### config.mk
export PLATFORM = asap7
export DESIGN_NAME = minc_core_mc
export DESIGN_NICKNAME = d
export VERILOG_FILES = /design/src/rtl/minc_pkg.sv /design/src/rtl/minc_regfile.sv /design/src/rtl/minc_core_mc.sv
export SDC_FILE = /design/constraint.sdc
export NUM_CORES = 1
export LEC_CHECK = 0
export BUFFER_PORTS_ARGS = -buffer_cell BUFx3_ASAP7_75t_R
export CAP_MARGIN = 20
export CORE_MARGIN = 1.5
export CORE_UTILIZATION = 28
export CORNER = BC
export CTS_CLUSTER_SIZE = 12
export DETAILED_ROUTE_END_ITERATION = 6
export GPL_TIMING_DRIVEN = 1
export MAX_ROUTING_LAYER = M5
export SLEW_MARGIN = 10
export SYNTH_ARGS = -nofsm -noshare
export SYNTH_HDL_FRONTEND = slang
export SYNTH_HIERARCHICAL = 1
export SYNTH_MINIMUM_KEEP_SIZE = 0
export SYNTH_SLANG_ARGS = --single-unit
export TNS_END_PERCENT = 50
### constraint.sdc
# times in ps, capacitances in fF
create_clock -name CLK -period 755 [get_ports CLK]
set_input_delay 37.75 -clock CLK [delete_from_list [all_inputs] [get_ports CLK]]
set_output_delay 37.75 -clock CLK [all_outputs]
set_load 2 [all_outputs]
### src/rtl/minc_pkg.sv
// Shared types and instruction-field positions for the multi-cycle minc stack CPU.
// The 15-bit instruction layout is identical to the original single-cycle minc.
package minc_pkg;

  localparam int INSTR_W = 15;

  // Instruction field bit positions
  localparam int OP_HI   = 14;
  localparam int OP_LO   = 12;
  localparam int SUB_HI  = 11;
  localparam int SUB_LO  = 8;
  localparam int IMM_HI  = 11;
  localparam int IMM_LO  = 4;
  localparam int RDH_HI  = 7;
  localparam int RDH_LO  = 4;
  localparam int RS_HI   = 3;
  localparam int RS_LO   = 0;

  // stm/ldm address off this register
  localparam logic [3:0] R_BASE = 4'hF;

  typedef enum logic [2:0] {
    OP_ALU  = 3'b000,
    OP_MVI  = 3'b001,
    OP_STM  = 3'b010,
    OP_LDM  = 3'b011,
    OP_JZ   = 3'b100,
    OP_CALL = 3'b101,
    OP_JNZ  = 3'b110,
    OP_HALT = 3'b111
  } op_e;

  typedef enum logic [3:0] {
    SUB_MOV  = 4'h0,
    SUB_ADD  = 4'h1,
    SUB_SUB  = 4'h2,
    SUB_CMP  = 4'h3,
    SUB_MUL  = 4'h4,
    SUB_PUSH = 4'h8,
    SUB_LDS  = 4'h9,
    SUB_POP  = 4'hA,
    SUB_STS  = 4'hB,
    SUB_RET  = 4'hC
  } subop_e;

  typedef enum logic [1:0] {
    FETCH  = 2'd0,
    DECODE = 2'd1,
    MEM    = 2'd2,
    HALT   = 2'd3
  } state_e;

endpackage

### src/rtl/minc_regfile.sv
// NREGS x DATA_W register file: two asynchronous read ports, one synchronous
// write port, whole array cleared by the asynchronous reset.
module minc_regfile #(
  parameter int DATA_W = 8,
  parameter int NREGS  = 16,
  localparam int RA_W  = (NREGS > 1) ? $clog2(NREGS) : 1
) (
  input  logic              CLK,
  input  logic              nRESET,
  input  logic [RA_W-1:0]   i_ra_addr,
  input  logic [RA_W-1:0]   i_rb_addr,
  output logic [DATA_W-1:0] o_ra_data,
  output logic [DATA_W-1:0] o_rb_data,
  input  logic              i_we,
  input  logic [RA_W-1:0]   i_wa,
  input  logic [DATA_W-1:0] i_wd
);

  logic [DATA_W-1:0] r_regs [NREGS];

  // NOTE: sequential state is written with <= only, so every flop samples
  // pre-edge values regardless of process ordering.
  // NOTE: this array is deliberately reset (software relies on regs=0 after
  // reset); that rules out a RAM macro, which is acceptable at 16 entries.
  always_ff @(posedge CLK or negedge nRESET) begin
    if (!nRESET) begin
      for (int i = 0; i < NREGS; i++) r_regs[i] <= '0;
    end else if (i_we) begin
      r_regs[i_wa] <= i_wd;
    end
  end

  assign o_ra_data = r_regs[i_ra_addr];
  assign o_rb_data = r_regs[i_rb_addr];

endmodule

### src/rtl/minc_core_mc.sv
// Multi-cycle minc stack CPU core: FETCH/DECODE/MEM/HALT sequencer with
// req/ack handshakes to external instruction and data memories.
module minc_core_mc
  import minc_pkg::*;
#(
  parameter int          DATA_W = 8,
  parameter int          ADDR_W = 8,
  parameter int          NREGS  = 16,
  parameter int unsigned SP_RST = 0
) (
  input  logic               CLK,
  input  logic               nRESET,
  output logic               imem_req,
  output logic [ADDR_W-1:0]  imem_addr,
  input  logic [INSTR_W-1:0] imem_rdata,
  input  logic               imem_ack,
  output logic               dmem_req,
  output logic               dmem_we,
  output logic [ADDR_W-1:0]  dmem_addr,
  output logic [DATA_W-1:0]  dmem_wdata,
  input  logic [DATA_W-1:0]  dmem_rdata,
  input  logic               dmem_ack,
  output logic [ADDR_W-1:0]  pc_out,
  output logic [ADDR_W-1:0]  sp_out,
  output logic               halted
);

  localparam int RA_W = (NREGS > 1) ? $clog2(NREGS) : 1;

  state_e              r_state, w_state_nxt;
  logic [INSTR_W-1:0]  r_ir;
  logic [ADDR_W-1:0]   r_pc, r_sp;
  logic                r_dreq, r_dwe;
  logic [ADDR_W-1:0]   r_daddr;
  logic [DATA_W-1:0]   r_dwdata;

  logic [ADDR_W-1:0]   w_pc_nxt, w_sp_nxt, w_daddr_nxt;
  logic                w_dreq_nxt, w_dwe_nxt, w_ir_load, w_go_mem;
  logic [DATA_W-1:0]   w_dwdata_nxt;

  logic [ADDR_W-1:0]   w_pc_inc, w_sp_inc, w_sp_dec, w_ea;
  op_e                 w_op;
  subop_e              w_sub;
  logic [7:0]          w_imm;
  logic [RA_W-1:0]     w_rd, w_rs, w_ra_addr;
  logic [DATA_W-1:0]   w_ra_data, w_rb_data;

  logic                w_rf_we;
  logic [RA_W-1:0]     w_rf_wa;
  logic [DATA_W-1:0]   w_rf_wd;

  // Field decode straight from IR; IR stays valid through DECODE and MEM
  assign w_op  = op_e'(r_ir[OP_HI:OP_LO]);
  assign w_sub = subop_e'(r_ir[SUB_HI:SUB_LO]);
  assign w_imm = r_ir[IMM_HI:IMM_LO];
  assign w_rd  = r_ir[OP_LO] ? RA_W'(r_ir[RS_HI:RS_LO]) : RA_W'(r_ir[RDH_HI:RDH_LO]);
  assign w_rs  = RA_W'(r_ir[RS_HI:RS_LO]);

  assign w_ra_addr = (w_op == OP_STM || w_op == OP_LDM) ? RA_W'(R_BASE) : w_rd;

  assign w_pc_inc = r_pc + ADDR_W'(1);
  assign w_sp_inc = r_sp + ADDR_W'(1);
  assign w_sp_dec = r_sp - ADDR_W'(1);
  assign w_ea     = ADDR_W'(w_ra_data) + ADDR_W'(w_imm);

  minc_regfile #(
    .DATA_W (DATA_W),
    .NREGS  (NREGS)
  ) u_rf (
    .CLK       (CLK),
    .nRESET    (nRESET),
    .i_ra_addr (w_ra_addr),
    .i_rb_addr (w_rs),
    .o_ra_data (w_ra_data),
    .o_rb_data (w_rb_data),
    .i_we      (w_rf_we),
    .i_wa      (w_rf_wa),
    .i_wd      (w_rf_wd)
  );

  always_ff @(posedge CLK or negedge nRESET) begin
    if (!nRESET) r_state <= FETCH;
    else         r_state <= w_state_nxt;
  end

  always_comb begin
    // NOTE: every signal assigned here gets a default first, so no path
    // through the case statements can infer a latch.
    w_state_nxt  = r_state;
    w_ir_load    = 1'b0;
    w_pc_nxt     = r_pc;
    w_sp_nxt     = r_sp;
    w_dreq_nxt   = r_dreq;
    w_dwe_nxt    = r_dwe;
    w_daddr_nxt  = r_daddr;
    w_dwdata_nxt = r_dwdata;
    w_go_mem     = 1'b0;
    w_rf_we      = 1'b0;
    w_rf_wa      = w_rd;
    w_rf_wd      = '0;

    case (r_state)
      FETCH: begin
        if (imem_ack) begin
          w_ir_load   = 1'b1;
          w_state_nxt = DECODE;
        end
      end

      DECODE: begin
        w_state_nxt = FETCH;
        w_pc_nxt    = w_pc_inc;
        case (w_op)
          OP_ALU: begin
            case (w_sub)
              SUB_MOV: begin w_rf_we = 1'b1; w_rf_wd = w_rb_data; end
              SUB_ADD: begin w_rf_we = 1'b1; w_rf_wd = w_ra_data + w_rb_data; end
              SUB_SUB: begin w_rf_we = 1'b1; w_rf_wd = w_ra_data - w_rb_data; end
              SUB_CMP: begin w_rf_we = 1'b1; w_rf_wd = DATA_W'(w_ra_data < w_rb_data); end
              SUB_MUL: begin w_rf_we = 1'b1; w_rf_wd = w_ra_data * w_rb_data; end
              SUB_LDS: w_sp_nxt = ADDR_W'(w_rb_data);
              SUB_STS: begin w_rf_we = 1'b1; w_rf_wd = DATA_W'(r_sp); end
              SUB_PUSH: begin
                w_go_mem     = 1'b1;
                w_dwe_nxt    = 1'b1;
                w_daddr_nxt  = w_sp_dec;
                w_dwdata_nxt = w_rb_data;
              end
              SUB_POP, SUB_RET: begin
                w_go_mem    = 1'b1;
                w_dwe_nxt   = 1'b0;
                w_daddr_nxt = r_sp;
              end
              default: ;
            endcase
          end
          OP_MVI: begin w_rf_we = 1'b1; w_rf_wd = DATA_W'(w_imm); end
          OP_STM: begin
            w_go_mem     = 1'b1;
            w_dwe_nxt    = 1'b1;
            w_daddr_nxt  = w_ea;
            w_dwdata_nxt = w_rb_data;
          end
          OP_LDM: begin
            w_go_mem    = 1'b1;
            w_dwe_nxt   = 1'b0;
            w_daddr_nxt = w_ea;
          end
          OP_JZ:  if (w_rb_data == '0) w_pc_nxt = ADDR_W'(w_imm);
          OP_JNZ: if (w_rb_data != '0) w_pc_nxt = ADDR_W'(w_imm);
          OP_CALL: begin
            w_go_mem     = 1'b1;
            w_dwe_nxt    = 1'b1;
            w_daddr_nxt  = w_sp_dec;
            w_dwdata_nxt = DATA_W'(r_pc);
          end
          OP_HALT: begin
            w_state_nxt = HALT;
            w_pc_nxt    = r_pc;
          end
        endcase
        // Memory ops defer pc/sp/register commit until the data ack
        if (w_go_mem) begin
          w_state_nxt = MEM;
          w_pc_nxt    = r_pc;
          w_dreq_nxt  = 1'b1;
        end
      end

      MEM: begin
        if (dmem_ack) begin
          w_state_nxt = FETCH;
          w_dreq_nxt  = 1'b0;
          w_dwe_nxt   = 1'b0;
          w_pc_nxt    = w_pc_inc;
          case (w_op)
            OP_ALU: begin
              case (w_sub)
                SUB_PUSH: w_sp_nxt = w_sp_dec;
                SUB_POP: begin
                  w_sp_nxt = w_sp_inc;
                  w_rf_we  = 1'b1;
                  w_rf_wd  = dmem_rdata;
                end
                SUB_RET: begin
                  w_sp_nxt = w_sp_inc;
                  w_pc_nxt = ADDR_W'(dmem_rdata) + ADDR_W'(1);
                end
                default: ;
              endcase
            end
            OP_LDM: begin
              w_rf_we = 1'b1;
              w_rf_wd = dmem_rdata;
            end
            OP_CALL: begin
              w_sp_nxt = w_sp_dec;
              w_pc_nxt = ADDR_W'(w_imm);
            end
            default: ;
          endcase
        end
      end

      HALT: ;
    endcase
  end

  always_ff @(posedge CLK or negedge nRESET) begin
    if (!nRESET) begin
      r_ir     <= '0;
      r_pc     <= '0;
      r_sp     <= ADDR_W'(SP_RST);
      r_dreq   <= 1'b0;
      r_dwe    <= 1'b0;
      r_daddr  <= '0;
      r_dwdata <= '0;
    end else begin
      if (w_ir_load) r_ir <= imem_rdata;
      r_pc     <= w_pc_nxt;
      r_sp     <= w_sp_nxt;
      r_dreq   <= w_dreq_nxt;
      r_dwe    <= w_dwe_nxt;
      r_daddr  <= w_daddr_nxt;
      r_dwdata <= w_dwdata_nxt;
    end
  end

  // State resets to FETCH, so the fetch request is also gated by reset itself
  assign imem_req   = nRESET && (r_state == FETCH);
  assign imem_addr  = r_pc;
  assign dmem_req   = r_dreq;
  assign dmem_we    = r_dwe;
  assign dmem_addr  = r_daddr;
  assign dmem_wdata = r_dwdata;
  assign pc_out     = r_pc;
  assign sp_out     = r_sp;
  assign halted     = (r_state == HALT);

endmodule

==> results of run 1 <==
-- critical path, cell delays in order, from the launching register on --
cell         delay [ps]
DFFASRHQNx1          65
INVx3                20
AND2x2               33
OR2x2                23
INVx1                37
OA211x2              54
OA33x2               29
AND2x2               28
AND2x2               27
AND3x1               18
FAx1                 41
XNOR2x2              31
FAx1                 52
FAx1                 23
INVx1                15
MAJx2                23
MAJx2                20
XNOR2x2              21
XNOR2x2              22
XNOR2x1              15
AO221x1              21
AO32x2               39
OA21x2               25
-- through the flow --
step	utilization [%]	cell area [sq um]	std cells
after floorplan	-	206	1691
after global placement	29.7	209	1897
after detailed placement	29.7	209	1897
after CTS	31.0	218	1939
after global routing	31.1	218	1942
final	31.1	218	1942
-- layout make-up --
cell class,instances,area (sq um),share of cell area (%)
Tie cell,179,7.83,3.58
Sequential cell,179,67.9,31.1
Multi-Input combinational cell,1043,111,50.7
Timing Repair Buffer,100,8.84,4.04
Inverter,163,7.30,3.34
Clock buffer,19,5.66,2.59
Clock inverter,13,2.95,1.35
Tap cell,246,7.17,3.28
-- state kept, by name, indices dropped and copies added (netlist names) --
register and flops:
dmem_addr 8, dmem_req 1, dmem_wdata 8, dmem_we 1, imem_addr 8, r_ir 15, r_state 2, sp_out 8
u_rf/r_regs 128
-- cell usage in the layout, fill, tap and decap left out, types with 27 or more instances in the layout --
master,instances
NAND2x1,271
DFFASRHQNx1,179
TIEHIx1,179
INVx1,154
OA211x2,147
OA21x2,121
BUFx3,84
AO21x1,77
AND2x2,72
NOR2x1,47
XNOR2x2,38
OA33x2,32
AND3x1,28
FAx1,28
AO32x1,27
-- path summary, 6_finish.rpt --
path | start | slack [ps] | to
max | r_ir[13]$_DFFE_PN0P_ | 29 | u_rf/r_regs[111]$_DFFE_PN0P_
min | nRESET | 0.9 | dmem_we$_DFFE_PN0P_
max reg2reg | r_ir[13]$_DFFE_PN0P_ | 29 | u_rf/r_regs[111]$_DFFE_PN0P_
min reg2reg | dmem_req$_DFFE_PN0P_ | 39 | dmem_req$_DFFE_PN0P_
max in group asynchronous | nRESET | 594 | u_rf/r_regs[51]$_DFFE_PN0P_
min in group CLK | imem_rdata[2] | 4 | r_ir[2]$_DFFE_PN0P_
-- kinds of logic after synthesis --
| family | synth area share [%] |
|---|---|
| other | 0.0441 |
| xor gates and xnor gates | 4.15 |
| buffers and inverters | 9.93 |
| DFF | 34.2 |
| AOI/OAI and AO/OA | 26.4 |
| adders and majority gates | 3.41 |
| and+or+nand+nor | 21.9 |
-- layer usage --
layer | track usage [%] | part of all wire [%] | vias up
M3 | 13.8 | 48 | 1086
M4 | 2.10 | 12 | 68
M7 | - | 0 | -
M2 | 17.3 | 39 | 8689
M5 | 1.21 | 1.8 | 0
M1 | - | - | 5286
M6 | - | 0 | 0
-- report_power, final --
group,switching [uW],internal (uW),total [uW]
Clock,178,230,408
Combinational,18.3,6.50,24.9
Sequential,0,281,281
Total,196,518,714
-- timing repair --
| action | 4_1_cts | 5_1_grt |
|---|---|---|
| setup buffers | 0 | 2 |
| setup endpoints to repair | 0 | 16 |
| hold buffers | 10 | 1 |
| resized for setup | 0 | 1 |
| endpoints found under the hold margin | 17 | 1 |
==> key figures, run 1 <==
Finish
  – Antenna Cells: 0
  – Synth-to-Final Area Change: 10.1%
  – Filler Cells Inserted: 3,220
  – Ratio of cells with drive above 1 in the final layout: 35.8%
  – Final nets: 1,738

Die
  – Die Width: 29.6 microns
  – Core area: 703 sq um
  – Die H: 29.6 microns
  – Initial Utilization: 28.2%
  – IO Count: 71
  – Die area: approximately 880 sq um
  – Rows: 98

Worst setup path
  – Crit. End Element: flop
  – CP arrival: 771 ps
  – Worst setup SP type: flop
  – Critical path fanouts, max: 26
  – Crit Path Category: flop to flop
  – CP required: about 800 ps
  – R2R depth: 22

Power and ir drop
  – Power Total: 714 uW
  – VDD IR-drop max: 0.00265 V
  – Leak Pwr: 0.148 uW
  – Total power density per cell area: 3270 nW/um^2

Status
  – Status: completed

Logic synthesis
  – Ys Warns: 33
  – Avg Cell Area, Syn: 0.131 sq um
  – Sequential area share after synthesis: 34.2%
  – Top cells by count, synth: NAND2x1 (271), DFFASRHQNx1 (179), INVx1 (155), OA211x2 (147), OA21x2 (121)
  – Mapped Area: 198 sq um
  – Synth Register Bits: 179
  – Main synth FF type: DFFASRHQNx1
  – Async S/R FF share, synth: 100%
  – Gate count of the mapped netlist: ~1,500
  – Post-synth top area cell: DFFASRHQNx1
  – Yosys top cell area share: 34.2%
  – Top-count cell post-synth: NAND2x1
  – Largest cells by area after synthesis: DFFASRHQNx1 (34%), NAND2x1 (12%), OA211x2 (8.6%), OA21x2 (6.2%), INVx1 (3.4%)
  – Yosys cell types: 44

Placement
  – Post-place setup slack: 22.1 ps
  – Placer Congestion: between 0.6 and 0.7
  – Post-DP HPWL: 3700 microns
  – PortBufs: 70

Worst hold path
  – Hold Path Class: primary input to async pin

Drt
  – Via count: 15,100
  – Final WL: 5220 microns
  – M4 wire length: ~600 microns
  – Initial DRC count: around 600
  – Routed length on M3: between 2000 and 2500 microns
  – DR DRC count: 0
  – Vias per Instance: a little under 8
  – Wl on M2: 2040 microns
  – Avg WL per Cell: ~2.7 microns
  – TritonRoute pass-1 iters: 4
  – DRT antenna net count: 0

Global route
  – First-pass GRT wire length: 7730 microns
  – GRT Total Usage: 9.19%
  – Largest net degree at the start of global routing: 130
  – GRT overflow: 0
  – Vias in the first global route: approximately 13,000

Clocking
  – CTS sink cnt: 179
  – Clk Latency, worst-skew pair: 64 ps
  – Number of H-tree levels: 4
  – CTS clk-pin slew, worst paths: 11 ps
  – CTS tree: done
  – CTS Root Cell: BUFx8
  – Number of CTS-inserted buffers: 17
  – Max Root-Sink Buffers: 2

Timing
  – F_max: around 1400 MHz
  – Least-Margin Pin Slew: 311 ps
  – Worst Clk Skew: approximately 7.3 ps
  – Fin. max-slew vios: 0
  – RSZ-0062 raised after global routing: false
  – Relative slew slack: under 10%
  – Fin Setup TNS: 0 ps
  – Setup violators final: 0
  – Min Tclk post-route: ~730 ps
  – Hold slack: 0.922 ps
  – Final Hold Viols: 0
  – Setup ws final: 29.4 ps
  – Period utilization: 96.1%

Flow run
  – Max-Cap Viols: 0
(Power assumes the default switching activity.)
==> run 2, diff against run 1 <==
--- a/config.mk
+++ b/config.mk
@@ -8,7 +8,7 @@
 export BUFFER_PORTS_ARGS = -buffer_cell BUFx3_ASAP7_75t_R
 export CAP_MARGIN = 20
 export CORE_MARGIN = 1.5
-export CORE_UTILIZATION = 28
+export CORE_UTILIZATION = 35
 export CORNER = BC
 export CTS_CLUSTER_SIZE = 12
 export DETAILED_ROUTE_END_ITERATION = 6
==> key figures, run 2 (synthesized netlist as in run 1, its figures left out) <==
Finish
  – Commonest non-fill, non-tap cell in the layout: NAND2x1
  – Commonest cells after routing, fill and taps aside: NAND2x1 (271), DFFASRHQNx1 (179), TIEHIx1 (179)
  – Filler Cells Inserted: 2,726 (-15%)
  – Final nets: 1,743 (+0.29%)
  – Most flop-heavy register: u_rf/r_regs
  – Ratio of cells with drive above 1 in the final layout: 36.0% (+0.13 points)
  – Biggest regs: u_rf/r_regs x128, r_ir x15
  – Antenna Cells: 0 (unchanged)
  – Largest register FFs: 128 (unchanged)
  – Design Area, Final: 217 sq um (-0.57%)
  – Synth-to-Final Area Change: 9.46%

Clocking
  – Clk Latency, worst-skew pair: 66 ps (+2 ps)
  – Number of CTS-inserted buffers: 17 (unchanged)
  – CTS sink cnt: 179 (unchanged)
  – Max Root-Sink Buffers: 2 (unchanged)
  – CTS tree: done
  – Post_cts resized: 0 (unchanged)
  – CTS Root Cell: BUFx8
  – Number of H-tree levels: 4 (unchanged)
  – CTS clk-pin slew, worst paths: 12 ps (about the same)

Timing
  – Least-Margin Pin Slew: 181 ps (-130 ps)
  – RSZ-0062 raised after global routing: false
  – Period utilization: 97.1% (+1.0 points)
  – Fin Setup TNS: 0 ps (unchanged)
  – Final Hold Viols: 0 (unchanged)
  – Min Tclk post-route: 733 ps (+7.69 ps)
  – Worst Clk Skew: 8.58 ps (+1.26 ps)
  – Fin. max-slew vios: 0 (unchanged)
  – Setup violators final: 0 (unchanged)
  – Setup ws final: 21.7 ps (-7.69 ps)
  – F_max: 1360 MHz (-1.0%)
  – Relative slew slack: 43.4% (+41 points)

Worst hold path
  – Hold Path Class: primary input to flop
  – HP Start: imem_rdata[4]
  – Hold EP: r_ir[4]$_DFFE_PN0P_
  – Hold Path Stages: 3

Die
  – IO Count: 71 (unchanged)
  – Die Width: 26.8 microns (-9.5%)
  – Die H: 26.8 microns (-9.5%)
  – Die area: 719 sq um (-18%)
  – Rows: 87 (-11%)
  – Core area: 558 sq um (-21%)
  – Initial Utilization: 35.6% (+7.3 points)

Power and ir drop
  – Psw: 205 uW (+4.4%)
  – VDD IR-drop max: 0.00196 V (-26%)
  – Combinational share of power: 3.6% (about the same)
  – Reg power frac: 39.3% (about the same)
  – Leak Pwr: 0.149 uW (+0.41%)
  – Clock share of power: 57.1% (about the same)
  – Total power density per cell area: 3290 nW/um^2 (+0.56%)
  – Switching Fraction: 28.7% (+1.2 points)
  – Internal power: 509 uW (-1.7%)

Placement
  – Post-DP Area: 207 sq um (-1.1%)
  – Post-DP HPWL: 3550 microns (-4.0%)
  – Post-place setup slack: 17.0 ps (-5.11 ps)
  – PortBufs: 70 (unchanged)
  – Placer Congestion: 0.669 (-0.52%)

Worst setup path
  – R2R depth: 21 (-4.5%)
  – CP arrival: 779 ps (+8 ps)
  – Critical path fanouts, max: 35 (+35%)
  – FF-to-FF End: u_rf/r_regs[87]$_DFFE_PN0P_
  – Crit. End Element: flop
  – Worst reg2reg setup slack: 22 ps (-8 ps)
  – Reg-to-Reg Start: r_ir[12]$_DFFE_PN0P_
  – Crit Path Category: flop to flop
  – Worst setup SP type: flop
  – CP required: 801 ps (about the same)

Drt
  – TritonRoute pass-1 iters: 4 (unchanged)
  – Via count: 14,900 (-1.5%)
  – DR DRC count: 0 (unchanged)
  – Final WL: 4980 microns (-4.7%)
  – DRT antenna net count: 0 (unchanged)
  – Vias per Instance: 7.95 (+2.0%)
  – M4 wire length: 461 microns (-24%)
  – Routed length on M3: 2390 microns (-3.8%)
  – Wl on M2: 2020 microns (-0.83%)
  – Initial DRC count: 498 (-17%)
  – Avg WL per Cell: 2.66 microns (-1.2%)

Flow run
  – Max-Cap Viols: 0 (unchanged)

Global route
  – Largest net degree at the start of global routing: 130 (unchanged)
  – Vias in the first global route: 13,000 (-0.98%)
  – First-pass GRT wire length: 7520 microns (-2.8%)
  – GRT overflow: 0 (unchanged)
  – GRT Total Usage: 10.7% (+1.5 points)

Status
  – Status: completed
[run 2: critical path, cell delays in order, from the launching register on]
cell and delay [ps]:
DFFASRHQNx1 62, NAND2x1 18, OA21x2 28, OR2x4 40
BUFx6f 30, NAND2x1 7, OA211x2 26, OA33x2 28
AND2x2 27, NAND2x1 23, FAx1 22, FAx1 53
XOR2x2 33, FAx1 65, MAJx2 37, MAJx2 20
XNOR2x2 21, XNOR2x2 22, XNOR2x1 15, AO221x1 21
AO32x1 51, OA21x2 30
[run 2: worst max-delay path by stage]
stage | start | to | slack [ps] | cells past startpoint
after global routing | r_ir[12]$_DFFE_PN0P_ | u_rf/r_regs[87]$_DFFE_PN0P_ | 2 | 21
after global placement | r_ir[12]$_DFFE_PN0P_ | u_rf/r_regs[111]$_DFFE_PN0P_ | 26 | 22
after floorplan | r_ir[14]$_DFFE_PN0P_ | u_rf/r_regs[111]$_DFFE_PN0P_ | 72 | 25
after detailed placement | r_ir[12]$_DFFE_PN0P_ | u_rf/r_regs[87]$_DFFE_PN0P_ | 17 | 22
after CTS | r_ir[12]$_DFFE_PN0P_ | u_rf/r_regs[127]$_DFFE_PN0P_ | 12 | 22
final | r_ir[12]$_DFFE_PN0P_ | u_rf/r_regs[87]$_DFFE_PN0P_ | 22 | 21
[run 2: stage by stage]
stage	instances	util (%)	hold WS [ps]	power, uW
2_1_floorplan	1691	-	20.8	297
3_3_place_gp	1823	37.0	38.5	310
3_5_place_dp	1823	37.0	38.4	310
4_1_cts	1872	38.8	2.67	718
5_1_grt	1875	38.9	3.56	733
6_report	1875	38.9	9.33	714
[run 2: what timing repair did]
| item | CTS | global route |
|---|---|---|
| hold buffers | 17 | 0 |
| endpoints found under the setup margin | 0 | 16 |
| setup buffers | 0 | 2 |
| endpoints found under the hold margin | 52 | 0 |
[run 2: power by group through the flow]
stage / Sequential [uW] / Combinational, uW / Clock [uW]
6_report: 280 / 25.7 / 408
5_1_grt: 280 / 27.6 / 425
4_1_cts: 280 / 25.6 / 412
3_5_place_dp: 287 / 23.5 / 0
3_3_place_gp: 287 / 23.4 / 0
2_1_floorplan: 287 / 10.5 / 0
[run 2: final cells by class]
class                           instances  area, sq um  area share (%)
Timing Repair Buffer                  105         9.48            4.36
Tap cell                              174         5.07            2.34
Sequential cell                       179         67.9            31.2
Clock buffer                           17         5.31            2.44
Tie cell                              179         7.83            3.60
Multi-Input combinational cell       1043          111            51.0
Clock inverter                         15         3.53            1.62
Inverter                              163         7.30            3.36
[run 2: layer usage]
layer | track usage (%) | part of all wire, %
M7 | - | 0
M6 | - | 0
M5 | 1.80 | 2.1
M4 | 1.76 | 9.3
M3 | 16.1 | 48
M2 | 20.6 | 41
==> run 3, diff against run 2 <==
--- a/config.mk
+++ b/config.mk
@@ -14,6 +14,7 @@
 export DETAILED_ROUTE_END_ITERATION = 6
 export GPL_TIMING_DRIVEN = 1
 export MAX_ROUTING_LAYER = M5
+export RECOVER_POWER = 100
 export SLEW_MARGIN = 10
 export SYNTH_ARGS = -nofsm -noshare
 export SYNTH_HDL_FRONTEND = slang
==> key figures, run 3 (synthesized netlist as in run 1, its figures left out) <==
Status
  – Status: completed

Finish
  – Filler Cells Inserted: 2,752 (+0.95%)
  – Multi-input gate area: 111 sq um (about the same)
  – Final nets: 1,743 (unchanged)
  – Most flop-heavy register: u_rf/r_regs
  – Biggest regs: u_rf/r_regs x128, r_ir x15
  – Storage element area: 67.9 sq um (unchanged)
  – Largest register FFs: 128 (unchanged)
  – Synth-to-Final Area Change: 9.03%
  – Ratio of cells with drive above 1 in the final layout: 35.9% (-0.059 points)
  – Antenna Cells: 0 (unchanged)
  – Commonest cells after routing, fill and taps aside: NAND2x1 (271), DFFASRHQNx1 (179), TIEHIx1 (179)
  – Commonest non-fill, non-tap cell in the layout: NAND2x1
  – Design Area, Final: 216 sq um (-0.39%)

Power and ir drop
  – VDD IR-drop max: 0.00196 V (-0.14%)
  – Leak Pwr: 0.147 uW (-1.4%)
  – Power Total: 714 uW (about the same)
  – Total power density per cell area: 3300 nW/um^2 (+0.42%)

Timing
  – Min Tclk post-route: 734 ps (+0.973 ps)
  – Final Hold Viols: 0 (unchanged)
  – F_max: 1360 MHz (-0.13%)
  – Least-Margin Pin Slew: 303 ps (+122 ps)
  – RSZ-0062 raised after global routing: false
  – Setup violators final: 0 (unchanged)
  – Setup ws final: 20.7 ps (-0.973 ps)
  – Fin Setup TNS: 0 ps (unchanged)
  – Worst Clk Skew: 9.16 ps (+0.575 ps)
  – Fin. max-slew vios: 0 (unchanged)
  – Period utilization: 97.3% (+0.13 points)
  – Relative slew slack: 5.21% (-38 points)

Drt
  – Avg WL per Cell: 2.66 microns (about the same)
  – Final WL: 4980 microns (about the same)
  – Initial DRC count: 514 (+3.2%)
  – Vias per Instance: 7.90 (-0.56%)
  – TritonRoute pass-1 iters: 4 (unchanged)
  – DR DRC count: 0 (unchanged)
  – Via count: 14,800 (-0.56%)
  – DRT antenna net count: 0 (unchanged)

Worst setup path
  – CP arrival: 779 ps (about the same)
  – Worst setup SP type: flop
  – Crit Path Category: flop to flop
  – CP cell instances: NAND2x1, OA21x2, OR2x4, BUFx6f, NAND2x1, OA211x2, OA33x2, AND2x2, NAND2x1, FAx1, FAx1, XOR2x2, FAx1, MAJx2, MAJx2, XNOR2x2, XNOR2x2, XNOR2x1, AO221x1, AO32x1, OA21x2
  – CP max stage delay: 65 ps (about the same)
  – CP required: 800 ps (about the same)
  – Critical path fanouts, max: 35 (unchanged)
  – Crit. End Element: flop
  – Slowest CP cell: FAx1

Clocking
  – Number of CTS-inserted buffers: 17 (unchanged)
  – Max Root-Sink Buffers: 2 (unchanged)
  – Clk Latency, worst-skew pair: 66 ps (about the same)
  – Number of H-tree levels: 4 (unchanged)
  – CTS Root Cell: BUFx8
  – CTS tree: done
  – CTS sink cnt: 179 (unchanged)
  – Post_cts resized: 0 (unchanged)
  – CTS clk-pin slew, worst paths: 12 ps (about the same)

Placement
  – Placer Congestion: 0.669 (unchanged)
  – Post-DP Area: 207 sq um (unchanged)
  – Post-place setup slack: 17.0 ps (unchanged)
  – PortBufs: 70 (unchanged)
  – Post-DP HPWL: 3550 microns (unchanged)

Die
  – Core area: 558 sq um (unchanged)
  – Initial Utilization: 35.6% (unchanged)
  – Die area: 719 sq um (unchanged)
  – Rows: 87 (unchanged)
  – Die Width: 26.8 microns (unchanged)
  – Die H: 26.8 microns (unchanged)
  – IO Count: 71 (unchanged)

Worst hold path
  – Hold Path Class: primary input to flop

Global route
  – First-pass GRT wire length: 7520 microns (unchanged)
  – Largest net degree at the start of global routing: 130 (unchanged)
  – GRT Total Usage: 10.7% (unchanged)
  – Vias in the first global route: 13,000 (unchanged)
  – GRT overflow: 0 (unchanged)

Flow run
  – Max-Cap Viols: 0 (unchanged)
==> run 3: where the power goes <==
part	leakage, uW	internal, uW	switching (uW)
clock network	0.00688	222	186
logic	0.118	6.69	18.5
registers	0.0221	281	0
total	0.147	510	204
==> run 3: final cells by class <==
class | instances | share of cell area (%)
flip-flops and latches | 179 | 31.4
multi-input cells | 1043 | 51.2
tie cells | 179 | 3.62
well taps | 174 | 2.35
inverters | 163 | 3.38
clock buffers | 17 | 2.45
repair buffers | 105 | 4.02
clock inverters | 15 | 1.63
==> run 3: routing by layer <==
layer	routed length (microns)	share of wire (%)	up-vias	GRT usage (%)
M4	488	9.8	83	1.76
M6	0	0	0	-
M2	1990	40	8498	20.6
M1	-	-	5297	-
M5	105	2.1	0	1.80
M7	0	0	-	-
M3	2400	48	938	16.1
==> run 3: worst max-delay path, delay by kind of cell, from the launching register on <==
| family | cells | cell delay, ps |
|---|---|---|
| AOI/OAI and AO/OA | 6 | 184 |
| xor gates and xnor gates | 4 | 91 |
| adders and majority gates | 5 | 197 |
| buffers and inverters | 1 | 30 |
| DFF | 1 | 61 |
| and+or+nand+nor | 5 | 115 |
==> run 3: worst paths after layout <==
| check | from | endpoint | slack (ps) | cells after the start |
|---|---|---|---|---|
| max in group asynchronous | nRESET | u_rf/r_regs[66]$_DFFE_PN0P_ | 556 | 4 |
| setup reg to reg | r_ir[12]$_DFFE_PN0P_ | u_rf/r_regs[87]$_DFFE_PN0P_ | 21 | 21 |
| setup / recovery | r_ir[12]$_DFFE_PN0P_ | u_rf/r_regs[87]$_DFFE_PN0P_ | 21 | 21 |
| min in group asynchronous | nRESET | dmem_addr[0]$_DFFE_PN0P_ | 18 | 3 |
| hold reg to reg | dmem_req$_DFFE_PN0P_ | dmem_req$_DFFE_PN0P_ | 39 | 1 |
| hold / removal | imem_rdata[4] | r_ir[4]$_DFFE_PN0P_ | 9 | 3 |
==> run 3: through the flow <==
stage                     cells  hold slack (ps)  utilization, %
after floorplan            1691             20.8               -
after global placement     1823             38.5            37.0
after detailed placement   1823             38.4            37.0
after CTS                  1872             2.67            38.8
after global routing       1875             3.56            38.8
final                      1875             9.42            38.8
==> run 3: repair_timing <==
action | CTS | global route
setup buffers | 0 | 2
hold buffers | 17 | 0
setup endpoints to repair | 0 | 16
endpoints found under the hold margin | 52 | 0
